--- config.mk ---
export PLATFORM = asap7
export DESIGN_NAME = ldpc_bitflip_decoder
export DESIGN_NICKNAME = d
export VERILOG_FILES = /design/src/rtl/ldpc_bitflip_decoder.sv
export SDC_FILE = /design/constraint.sdc
export NUM_CORES = 1
export LEC_CHECK = 0
export BUFFER_PORTS_ARGS = -buffer_cell BUFx4_ASAP7_75t_R
export CAP_MARGIN = 20
export CORE_UTILIZATION = 55
export CORNER = TC
export DETAILED_ROUTE_END_ITERATION = 8
export PLACE_DENSITY = 0.79
export SYNTH_ARGS = -nofsm -noshare
export SYNTH_HDL_FRONTEND = slang
export SYNTH_SLANG_ARGS = --single-unit
--- constraint.sdc ---
# times in ps, capacitances in fF
create_clock -name clk -period 480 [get_ports clk]
set_clock_uncertainty 10 [all_clocks]
set_input_delay 24 -clock clk [delete_from_list [all_inputs] [get_ports clk]]
set_output_delay 24 -clock clk [all_outputs]
set_load 2 [all_outputs]
--- src/rtl/ldpc_bitflip_decoder.sv ---
`default_nettype none
// ============================================================================
// Module      : ldpc_bitflip_decoder
// Description : Iterative hard-decision bit-flipping decoder for cyclic LDPC
//               codes. Parity matrix row r is H_BASE rotated left by r.
//               Each iteration registers the syndrome and then inverts every
//               bit whose unsatisfied-check count reaches FLIP_THRESH.
//               Decoding stops on a zero syndrome, when MAX_ITER iterations
//               have been used, or when no bit qualifies for a flip.
// Ports       : clk, rst_n (sync, active-low)
//               in_valid/in_ready/in_data        - received codeword stream
//               out_valid/out_ready/out_data     - corrected codeword stream
//               out_fail, out_flipped, out_iter  - decode status
//               out_syndrome                     - final syndrome
//               stat_words, stat_fails           - saturating statistics
// Revision    : 1.0 - initial release
// ============================================================================
module ldpc_bitflip_decoder #(
    parameter int unsigned  N           = 15,
    parameter logic [N-1:0] H_BASE      = 15'h00D1,
    parameter int unsigned  FLIP_THRESH = 3,
    parameter int unsigned  MAX_ITER    = 4,
    parameter int unsigned  CNT_W       = 16,
    // Iteration counter width; kept at least one bit so MAX_ITER=0 still
    // yields a legal port.
    parameter int unsigned  ITER_W      = (MAX_ITER > 0) ? $clog2(MAX_ITER + 1) : 1
) (
    input  logic              clk,
    input  logic              rst_n,
    input  logic              in_valid,
    output logic              in_ready,
    input  logic [N-1:0]      in_data,
    output logic              out_valid,
    input  logic              out_ready,
    output logic [N-1:0]      out_data,
    output logic              out_fail,
    output logic              out_flipped,
    output logic [ITER_W-1:0] out_iter,
    output logic [N-1:0]      out_syndrome,
    output logic [CNT_W-1:0]  stat_words,
    output logic [CNT_W-1:0]  stat_fails
);

    localparam int unsigned POP_W = $clog2(N + 1);

    typedef enum logic [1:0] {
        S_IDLE = 2'd0,
        S_SYND = 2'd1,
        S_EVAL = 2'd2,
        S_DONE = 2'd3
    } state_t;

    state_t            r_state;
    state_t            w_state_next;

    logic [N-1:0]      r_word;
    logic [N-1:0]      r_synd;
    logic [ITER_W-1:0] r_iter;
    logic              r_fail;
    logic              r_flipped;
    logic [CNT_W-1:0]  r_stat_words;
    logic [CNT_W-1:0]  r_stat_fails;

    logic [N-1:0]      w_synd;
    logic [N-1:0]      w_flip;
    logic              w_synd_zero;
    logic              w_at_max;
    logic              w_any_flip;

    // ------------------------------------------------------------------
    // Syndrome of the working word: row r of H is H_BASE rotated left by r.
    // ------------------------------------------------------------------
    for (genvar r = 0; r < N; r++) begin : g_row
        localparam logic [N-1:0] c_row = (H_BASE << r) | (H_BASE >> ((N - r) % N));
        assign w_synd[r] = ^(r_word & c_row);
    end

    // ------------------------------------------------------------------
    // Per-column unsatisfied-check count and flip decision, taken from the
    // registered syndrome so EVAL sees a stable value.
    // ------------------------------------------------------------------
    for (genvar j = 0; j < N; j++) begin : g_col
        logic [N-1:0]     w_hit;
        logic [POP_W-1:0] w_cnt;

        for (genvar r = 0; r < N; r++) begin : g_hit
            assign w_hit[r] = r_synd[r] & H_BASE[(j - r + N) % N];
        end

        always_comb begin
            w_cnt = '0;
            for (int k = 0; k < N; k++) begin
                w_cnt = w_cnt + POP_W'(w_hit[k]);
            end
        end

        assign w_flip[j] = (32'(w_cnt) >= FLIP_THRESH);
    end

    assign w_synd_zero = (r_synd == '0);
    assign w_any_flip  = |w_flip;
    assign w_at_max    = (32'(r_iter) == MAX_ITER);

    // ------------------------------------------------------------------
    // State register
    // ------------------------------------------------------------------
    always_ff @(posedge clk) begin
        if (!rst_n) begin
            r_state <= S_IDLE;
        end else begin
            r_state <= w_state_next;
        end
    end

    // ------------------------------------------------------------------
    // Next-state and handshake outputs
    // ------------------------------------------------------------------
    always_comb begin
        w_state_next = r_state;
        in_ready     = 1'b0;
        out_valid    = 1'b0;
        case (r_state)
            S_IDLE: begin
                in_ready = 1'b1;
                if (in_valid) begin
                    w_state_next = S_SYND;
                end
            end
            S_SYND: begin
                w_state_next = S_EVAL;
            end
            S_EVAL: begin
                // Success, iteration budget spent, or a stall all finish.
                if (w_synd_zero || w_at_max || !w_any_flip) begin
                    w_state_next = S_DONE;
                end else begin
                    w_state_next = S_SYND;
                end
            end
            S_DONE: begin
                out_valid = 1'b1;
                if (out_ready) begin
                    w_state_next = S_IDLE;
                end
            end
            default: begin
                w_state_next = S_IDLE;
            end
        endcase
    end

    // ------------------------------------------------------------------
    // Datapath and statistics
    // ------------------------------------------------------------------
    always_ff @(posedge clk) begin
        if (!rst_n) begin
            r_word       <= '0;
            r_synd       <= '0;
            r_iter       <= '0;
            r_fail       <= 1'b0;
            r_flipped    <= 1'b0;
            r_stat_words <= '0;
            r_stat_fails <= '0;
        end else begin
            case (r_state)
                S_IDLE: begin
                    if (in_valid) begin
                        r_word    <= in_data;
                        r_iter    <= '0;
                        r_fail    <= 1'b0;
                        r_flipped <= 1'b0;
                    end
                end
                S_SYND: begin
                    r_synd <= w_synd;
                end
                S_EVAL: begin
                    if (!w_synd_zero) begin
                        if (w_at_max || !w_any_flip) begin
                            r_fail <= 1'b1;
                        end else begin
                            r_word    <= r_word ^ w_flip;
                            r_iter    <= r_iter + ITER_W'(1);
                            r_flipped <= 1'b1;
                        end
                    end
                end
                S_DONE: begin
                    if (out_ready) begin
                        if (r_stat_words != '1) begin
                            r_stat_words <= r_stat_words + CNT_W'(1);
                        end
                        if (r_fail && (r_stat_fails != '1)) begin
                            r_stat_fails <= r_stat_fails + CNT_W'(1);
                        end
                    end
                end
                default: begin
                end
            endcase
        end
    end

    assign out_data     = r_word;
    assign out_syndrome = r_synd;
    assign out_iter     = r_iter;
    assign out_fail     = r_fail;
    assign out_flipped  = r_flipped;
    assign stat_words   = r_stat_words;
    assign stat_fails   = r_stat_fails;

endmodule
`default_nettype wire
==> reports/qor.yml, run 1 <==
critical_path:
  worstPathArrival_ps: 435
  cp-start-kind: "flop"
  path_cells: "AND4x1, AND5x1, AO21x1, BUFx3, OR3x1, AND3x1, INVx1, OA211x2"
  crit_type: "reg -> reg"
  cp_max_fo: 27
  cpPeakStageDelay_ps: 90
  cp_top_family: "simple AND/OR/NAND/NOR gates"
  crit_buf_inv: 2
  cp-end-kind: "flop"
  required_ps: 531
  slowest_stage: "DFFHQNx1"
route:
  num_vias: 5196
  drc: 0
  route.m3.wl_um: 733
  detail-route-antenna-nets: 0
  drtIter0Drc: 155
  wl_um: 1450
  routed-wl-m4_um: 111
  vias_per_cell: 7.28
  drt_first_pass_iters: 3
  wl_m2_um: 555
  routedWlPerCell_um: 2.03
power:
  internal_power_mw: 0.388
  irDropWorstVdd_mv: 5.50
  power.density_mw_per_mm2: 7340
  power_frac_comb_pct: 36.2
  p_leak_nw: 77.3
  switching_power_mw: 0.184
  switching_share_pct: 32.2
  clkPwrFrac_pct: 24.1
  seqPwrFrac_pct: 39.6
timing:
  tightest_slew_ps: 135
  max_freq_ghz: 2.60
  final-hold-violation-count: 0
  relSlewSlack_pct: 57.9
  period_minus_slack_ps: 384
  period_share_pct: 80.0
  setup_viol: 0
  tns_ps: 0
  fin_ws_ps: 96.1
  drv_slew: 0
  whs_ps: 7.70
  rsz0062_at_grt: "no"
floorplanning:
  core_region_area_um2: 120
  io_pins: 88
  die_h_um: 13.1
  initial_utilization_pct: 57.0
  core.rowCount: 40
  die_w_um: 13.1
  dieArea_um2: 172
yosys:
  yosysTopAreaCell: "DFFHQNx1"
  syn_area_um2: 68.1
  ys.warnings.count: 1
  synth_fp_nets: 595
  synth_most_common_cell: "INVx1"
  ys_ff_latch: 69
  post_synth.cell_area_avg_um2: 0.118
  ys_seq_area_share_pct: 29.5
  synthArstFlopShare_pct: 0
  synthTopCellsByArea: "DFFHQNx1 (30%), OR3x1 (9.0%), XNOR2x2 (8.2%), OA211x2 (6.3%), INVx1 (5.6%)"
  synth_top_cells_by_count: "INVx1 (87), OR3x1 (70), DFFHQNx1 (69)"
  netlist.area_leader.share_pct: 29.5
  ys_types: 35
  synth_flop_cell: "DFFHQNx1"
  syn_inst: 576
grt:
  grt_pass1_wl_um: 2330
  grt_pass1_vias: 4807
  grt-ovfl-total: 0
  grt_usage_pct: 10.2
  grt_max_degree: 64
clock_network:
  clk_pin_slew_worst_paths_ps: 25
  clock_tree.htree_level_count: 3
  tritoncts: "done"
  insertion_delay_ps: 65
  cts_buffers: 9
  clockBufferDepth: 2
  cts_num_sinks: 69
  post_cts_resize_count: 0
  root_buffer: "BUFx4"
  cts_setup_buffers: 0
placed_design:
  hpwl_um: 1050
  place.gp.congestion: 0.557
  dp_slack_ps: 100
  io_buffers: 87
final_layout:
  area_delta_synth_final_pct: 14.4
  fillers: 647
  nets: 648
  drive_above_1_share_pct: 45.6
  n_antenna_cell: 0
outcome:
  status: "completed"
worst_hold_path:
  hold_class: "in -> reg"
run:
  drv_cap: 0
## placed cells by master (no fill, tap or decap), drive strengths merged, types with 11 or more instances in the layout
cell,n
BUF,104
INV,92
OR3,71
DFFHQN,69
OA211,37
OA21,37
XNOR2,37
AND3,35
AND2,26
AO21,18
NAND2,15
XOR2,15
MAJ,15
OAI21,11
OR4,11
OR2,11
## worst reg2reg max path, stage by stage, from the launching register on
cell and delay, ps:
DFFHQNx1 90, AND4x1 42, AND5x1 41, AO21x1 44, BUFx3 54, OR3x1 32, AND3x1 25, INVx1 8
OA211x2 36
## cell families after synthesis
group | count (synthesis) | share of synthesized area, %
AND/OR/NAND/NOR | 191 | 26.0
XOR/XNOR | 52 | 12.3
buffers and inverters | 138 | 11.4
flip-flops | 69 | 29.5
AO/OA/AOI/OAI | 111 | 17.9
adder cells (fa/ha/maj) | 15 | 2.89
## routing by layer
metal	part of all wire, %	GRT usage [%]
M4	7.6	2.76
M5	3.5	3.75
M7	0	0
M6	0	0
M3	51	20.5
M2	38	22.4
## final cells by class
cell class / instances / area, µm² / share of cell area (%)
inverter: 87 / 3.81 / 4.88
timing repair buffer: 93 / 9.36 / 12.0
clock buffer: 11 / 1.56 / 2.00
sequential: 69 / 20.1 / 25.8
clock inverter: 5 / 0.467 / 0.599
multi-input combinational: 369 / 40.3 / 51.7
tap: 80 / 2.33 / 2.99
## power by group through the flow
stage | registers (mW) | logic (mW) | clock network, mW
5_1_grt | 0.228 | 0.215 | 0.145
2_1_floorplan | 0.204 | 0.203 | 0
4_1_cts | 0.226 | 0.207 | 0.139
3_3_place_gp | 0.233 | 0.204 | 0
3_5_place_dp | 0.233 | 0.206 | 0
6_report | 0.227 | 0.207 | 0.138
## repair_timing
| action | CTS | global route |
|---|---|---|
| endpoints found under the hold margin | 1 | 1 |
| hold buffers | 2 | 1 |
| endpoints found under the setup margin | 0 | 0 |
## per-stage QoR
step	instance area (µm²)	cells	util, %	total power [mW]
final	77.9	714	65.2	0.572
after detailed placement	75.7	695	63.3	0.439
after global placement	75.7	695	63.3	0.437
after CTS	77.9	713	65.1	0.572
after floorplan	68.1	576	-	0.407
after global routing	77.9	714	65.2	0.588
## registers in the layout, summed over array words and instances (netlist names)
| register | count |
|---|---|
| out_data | 15 |
| out_fail | 1 |
| out_flipped | 1 |
| out_iter | 3 |
| out_syndrome | 15 |
| r_state | 2 |
| stat_fails | 16 |
| stat_words | 16 |
## path summary, 6_finish.rpt
path	start	end	slack (ps)	cells after the start
hold / removal	in_data[11]	out_data[11]$_SDFFE_PN0P_	8	3
setup reg to reg	out_syndrome[14]$_SDFFE_PN0P_	out_data[12]$_SDFFE_PN0P_	96	8
hold reg to reg	stat_words[15]$_SDFFE_PN0P_	stat_words[15]$_SDFFE_PN0P_	47	1
setup / recovery	out_syndrome[14]$_SDFFE_PN0P_	out_data[12]$_SDFFE_PN0P_	96	8
Note: power is estimated with default switching activity, not from simulation.
==> run 2, diff against run 1 <==
Clock period 480 ps to 373 ps, I/O delays scaled along.
==> run 2 against run 1 <==
- sequential share of layout area shrank 0.65 points
- wire length grew 2.1%
- global-route usage grew 0.25 points
- sequential power grew 25%
- design area grew 2.6%
- core utilization grew 1.7 points
==> reports/qor.yml, run 2 (synthesis gave the netlist of run 1 again) <==
timing:
  period_minus_slack_ps: 363
  rsz0062_at_grt: "no"
  final-hold-violation-count: 0
  tightest_slew_ps: 129
  tns_ps: 0
  drv_slew: 0
  relSlewSlack_pct: 59.7
  period_share_pct: 97.2
  max_freq_ghz: 2.76
  setup_viol: 0
final_layout:
  n_antenna_cell: 0
  final_common_cell: "BUFx4"
  nets: 670
  final_cell_mix: "BUFx4 (96), INVx1 (87), OR3x1 (70), DFFHQNx1 (69)"
  drive_above_1_share_pct: 47.4
  area_delta_synth_final_pct: 17.3
route:
  drtIter0Drc: 149
  drc: 0
  vias_per_cell: 7.16
  detail-route-antenna-nets: 0
  routedWlPerCell_um: 2.01
  drt_first_pass_iters: 4
  wl_um: 1480
  num_vias: 5268
floorplanning:
  die_h_um: 13.1
  core.rowCount: 40
  initial_utilization_pct: 57.0
  io_pins: 88
  core_region_area_um2: 120
  dieArea_um2: 172
  die_w_um: 13.1
worst_hold_path:
  hp-start: "in_data[7]"
  holdPathEnd: "out_data[7]$_SDFFE_PN0P_"
  holdPathStages: 3
  hold_class: "in -> reg"
critical_path:
  required_ps: 422
  cp_max_fo: 21
  cp-end-kind: "flop"
  rr_endpoint: "out_data[9]$_SDFFE_PN0P_"
  reg2reg_slack_ps: 10
  reg2reg_depth: 9
  worstPathArrival_ps: 412
  cp-start-kind: "flop"
  reg2reg_from: "out_syndrome[1]$_SDFFE_PN0P_"
  crit_type: "reg -> reg"
clock_network:
  clk_pin_slew_worst_paths_ps: 24
  clockBufferDepth: 2
  tritoncts: "done"
  root_buffer: "BUFx4"
  cts_num_sinks: 69
  insertion_delay_ps: 63
  clock_tree.htree_level_count: 3
  cts_setup_buffers: 0
  cts_buffers: 9
  post_cts_resize_count: 0
run:
  drv_cap: 0
outcome:
  status: "completed"
grt:
  use_m4_pct: 2.31
  grt_util_m3_pct: 21.5
  grt_pass1_vias: 5015
  grt-ovfl-total: 0
  top_usage_layer: "M2"
  grt_max_degree: 45
  globalRoutem2Util_pct: 22.9
  grt_usage_pct: 10.4
  grt_pass1_wl_um: 2370
placed_design:
  place.gp.congestion: 0.564
  hpwl_um: 1100
  io_buffers: 87
power:
  irDropWorstVdd_mv: 4.42
  clkPwrFrac_pct: 24.5
  p_leak_nw: 81.2
  power.density_mw_per_mm2: 9380
  switching_share_pct: 30.9
  seqPwrFrac_pct: 37.9
  power.total_mw: 0.750
  power_frac_comb_pct: 37.6
  switching_power_mw: 0.231
  internal_power_mw: 0.518
run 2: routing by layer:
| layer | routed length [µm] | part of all wire (%) |
|---|---|---|
| M2 | 550 | 37 |
| M3 | 742 | 50 |
| M4 | 129 | 8.7 |
| M5 | 57 | 3.8 |
| M6 | 0 | 0 |
| M7 | 0 | 0 |
run 2: worst max path at each step:
| stage | startpoint | endpoint | slack [ps] | cells after the start |
|---|---|---|---|---|
| 2_1_floorplan | stat_fails[0]$_SDFFE_PN0P_ | stat_fails[8]$_SDFFE_PN0P_ | 17 | 7 |
| 3_3_place_gp | out_syndrome[1]$_SDFFE_PN0P_ | out_data[8]$_SDFFE_PN0P_ | 25 | 7 |
| 3_5_place_dp | out_syndrome[1]$_SDFFE_PN0P_ | out_data[14]$_SDFFE_PN0P_ | 19 | 7 |
| 4_1_cts | out_syndrome[1]$_SDFFE_PN0P_ | out_data[2]$_SDFFE_PN0P_ | 15 | 9 |
| 5_1_grt | out_syndrome[1]$_SDFFE_PN0P_ | out_data[2]$_SDFFE_PN0P_ | 4 | 9 |
| 6_report | out_syndrome[1]$_SDFFE_PN0P_ | out_data[9]$_SDFFE_PN0P_ | 10 | 9 |
run 2: final cells by class:
| class | instances | area (µm²) |
|---|---|---|
| Sequential cell | 69 | 20.1 |
| Tap cell | 80 | 2.33 |
| Inverter | 87 | 3.81 |
| Timing Repair Buffer | 115 | 11.3 |
| Clock inverter | 3 | 0.248 |
| Clock buffer | 13 | 1.88 |
| Multi-Input combinational cell | 369 | 40.3 |
| Fill cell | 671 | 39.6 |
run 2: through the flow:
stage	setup slack, ps	utilization [%]	std cells	cell area [µm²]	hold slack [ps]
2_1_floorplan	17.4	-	576	68.1	23.6
3_3_place_gp	24.8	64.8	716	77.5	46.1
3_5_place_dp	19.2	64.8	716	77.5	47.1
4_1_cts	14.6	66.9	736	79.9	2.97
5_1_grt	3.53	66.9	736	79.9	0.967
6_report	10.5	66.9	736	79.9	4.23
run 2: critical path: stages, from the launching register on:
cell and delay (ps):
DFFHQNx1 80, BUFx3 33, AND4x1 32, AND5x1 41, AO21x1 26, BUFx3 37
OR3x1 24, AND3x1 25, INVx1 8, OA211x2 36
run 2: timing repair:
action,4_1_cts,5_1_grt
endpoints found under the hold margin,4,0
setup endpoints to repair,0,0
hold buffers,4,0
run 2: power by group through the flow:
stage               Combinational [mW]  Sequential (mW)  Clock (mW)
detailed placement               0.281            0.293           0
finish                           0.282            0.284       0.184
global placement                 0.278            0.293           0
floorplan                        0.261            0.262           0
CTS                              0.283            0.284       0.185
global route                     0.293            0.286       0.192
==> run 3, diff against run 2 <==
Settings changed: PLACE_DENSITY 0.79 to 0.88.
==> run 3 against run 2 <==
- sequential power hardly changed
- clock power is 8% lower
- combinational power about the same
- wire length about the same
- largest cell class unchanged
==> reports/qor.yml, run 3 (synthesis gave the netlist of run 1 again) <==
outcome:
  status: "completed"
clock_network:
  insertion_delay_ps: 63
  tritoncts: "done"
  clock_tree.htree_level_count: 3
  root_buffer: "BUFx4"
  cts_buffers: 9
  cts_num_sinks: 69
  cts_setup_buffers: 0
  clk_pin_slew_worst_paths_ps: 22
  clockBufferDepth: 2
timing:
  tns_ps: 0
  whs_ps: 5.79
  rsz0062_at_grt: "no"
  max_freq_ghz: 2.75
  period_minus_slack_ps: 364
  final-hold-violation-count: 0
  relSlewSlack_pct: 58.2
  setup_viol: 0
  drv_slew: 0
  tightest_slew_ps: 134
  period_share_pct: 97.5
placed_design:
  place.gp.congestion: 0.554
  hpwl_um: 1120
  place_inst: 713
  io_buffers: 87
critical_path:
  path_cells: "MAJx2, OA21x2, AND4x1, AND5x1, AND5x2, OR2x6, OA211x2"
  worstPathArrival_ps: 404
  reg2reg_depth: 7
  cp-end-kind: "flop"
  cp-start-kind: "flop"
  crit_type: "reg -> reg"
  required_ps: 414
  reg2reg_from: "out_syndrome[1]$_SDFFE_PN0P_"
  rr_endpoint: "out_data[11]$_SDFFE_PN0P_"
  cpPeakStageDelay_ps: 89
  slowest_stage: "DFFHQNx1"
  cp_max_fo: 15
  reg2reg_slack_ps: 9
worst_hold_path:
  hp-start: "in_data[12]"
  holdPathStages: 3
  holdPathEnd: "out_data[12]$_SDFFE_PN0P_"
  hold_class: "in -> reg"
power:
  p_leak_nw: 80.5
  power_frac_comb_pct: 38.3
  irDropWorstVdd_mv: 4.53
  internal_power_mw: 0.508
  switching_share_pct: 30.9
  clkPwrFrac_pct: 22.9
  power.density_mw_per_mm2: 9260
  switching_power_mw: 0.228
  seqPwrFrac_pct: 38.8
final_layout:
  n_antenna_cell: 0
  drive_above_1_share_pct: 47.0
  nets: 666
  area_delta_synth_final_pct: 16.6
  layoutNonFillerInstCount: 731
  final_common_cell: "BUFx4"
  fillers: 613
  final_cell_mix: "BUFx4 (96), INVx1 (87), OR3x1 (70), DFFHQNx1 (69)"
route:
  drt_first_pass_iters: 4
  drc: 0
  num_vias: 5319
  routedWlPerCell_um: 2.03
  detail-route-antenna-nets: 0
  vias_per_cell: 7.28
  wl_um: 1480
  drtIter0Drc: 112
grt:
  grt_pass1_wl_um: 2380
  grt_max_degree: 64
  grt_pass1_vias: 4968
  grt-ovfl-total: 0
  grt_usage_pct: 10.3
floorplanning:
  io_pins: 88
  core.rowCount: 40
  core_region_area_um2: 120
  initial_utilization_pct: 57.0
  die_h_um: 13.1
  die_w_um: 13.1
  dieArea_um2: 172
run:
  drv_cap: 0
[run 3: cell count changes in the layout (fill, tap and decap cells not counted)]
cell | before | now
INVx5 | 1 | 0
BUFx6f | 0 | 2
BUFx10 | 2 | 1
BUFx3 | 24 | 19
[run 3: through the flow]
stage	worst slack [ps]	power (mW)	utilization, %	area (µm²)
global route	1.08	0.755	66.5	79.5
CTS	12.6	0.736	66.5	79.5
floorplan	17.4	0.523	-	68.1
global placement	16.6	0.569	64.7	77.4
finish	9.26	0.736	66.5	79.5
detailed placement	10.5	0.574	64.7	77.4
[run 3: how the worst max path moves through the flow]
stage / start / end / slack [ps] / depth (start not counted)
3_5_place_dp: out_syndrome[1]$_SDFFE_PN0P_ / out_data[11]$_SDFFE_PN0P_ / 10 / 7
6_report: out_syndrome[1]$_SDFFE_PN0P_ / out_data[11]$_SDFFE_PN0P_ / 9 / 7
5_1_grt: out_syndrome[1]$_SDFFE_PN0P_ / out_data[11]$_SDFFE_PN0P_ / 1 / 7
3_3_place_gp: out_syndrome[1]$_SDFFE_PN0P_ / out_data[11]$_SDFFE_PN0P_ / 17 / 7
2_1_floorplan: stat_fails[0]$_SDFFE_PN0P_ / stat_fails[8]$_SDFFE_PN0P_ / 17 / 7
4_1_cts: out_syndrome[1]$_SDFFE_PN0P_ / out_data[11]$_SDFFE_PN0P_ / 13 / 7
[run 3: area by class of cell]
class	instances	area [µm²]	share of cell area [%]
clock inverters	2	0.146	0.183
repair buffers	111	11.1	13.9
inverters	87	3.81	4.79
flip-flops and latches	69	20.1	25.3
well taps	80	2.33	2.93
multi-input cells	369	40.3	50.7
clock buffers	13	1.75	2.20
[run 3: power groups by stage]
stage | registers [mW] | clock network (mW) | logic, mW
CTS | 0.285 | 0.170 | 0.281
floorplan | 0.262 | 0 | 0.261
global route | 0.287 | 0.177 | 0.291
detailed placement | 0.294 | 0 | 0.279
finish | 0.286 | 0.169 | 0.281
global placement | 0.293 | 0 | 0.275
[run 3: what timing repair did]
| item | 4_1_cts | 5_1_grt |
|---|---|---|
| endpoints found under the setup margin | 0 | 0 |
| endpoints found under the hold margin | 1 | 0 |
| hold buffers | 3 | 0 |
| resized for setup | 0 | 0 |
[run 3: worst max-delay path: cells and delay by family, from the launching register on]
kind | cells | cell delay (ps)
simple gates | 4 | 154
flops | 1 | 89
compound gates | 2 | 55
fa+ha+maj | 1 | 42
[run 3: per-layer routing]
| layer | routed length [µm] | global-route usage [%] | up-vias |
|---|---|---|---|
| M7 | 0 | 0 | - |
| M6 | 0 | 0 | 0 |
| M5 | 47 | 3.24 | 0 |
| M4 | 158 | 2.78 | 57 |
| M2 | 527 | 22.6 | 2792 |
| M3 | 748 | 21.2 | 408 |
| M1 | - | - | 2062 |
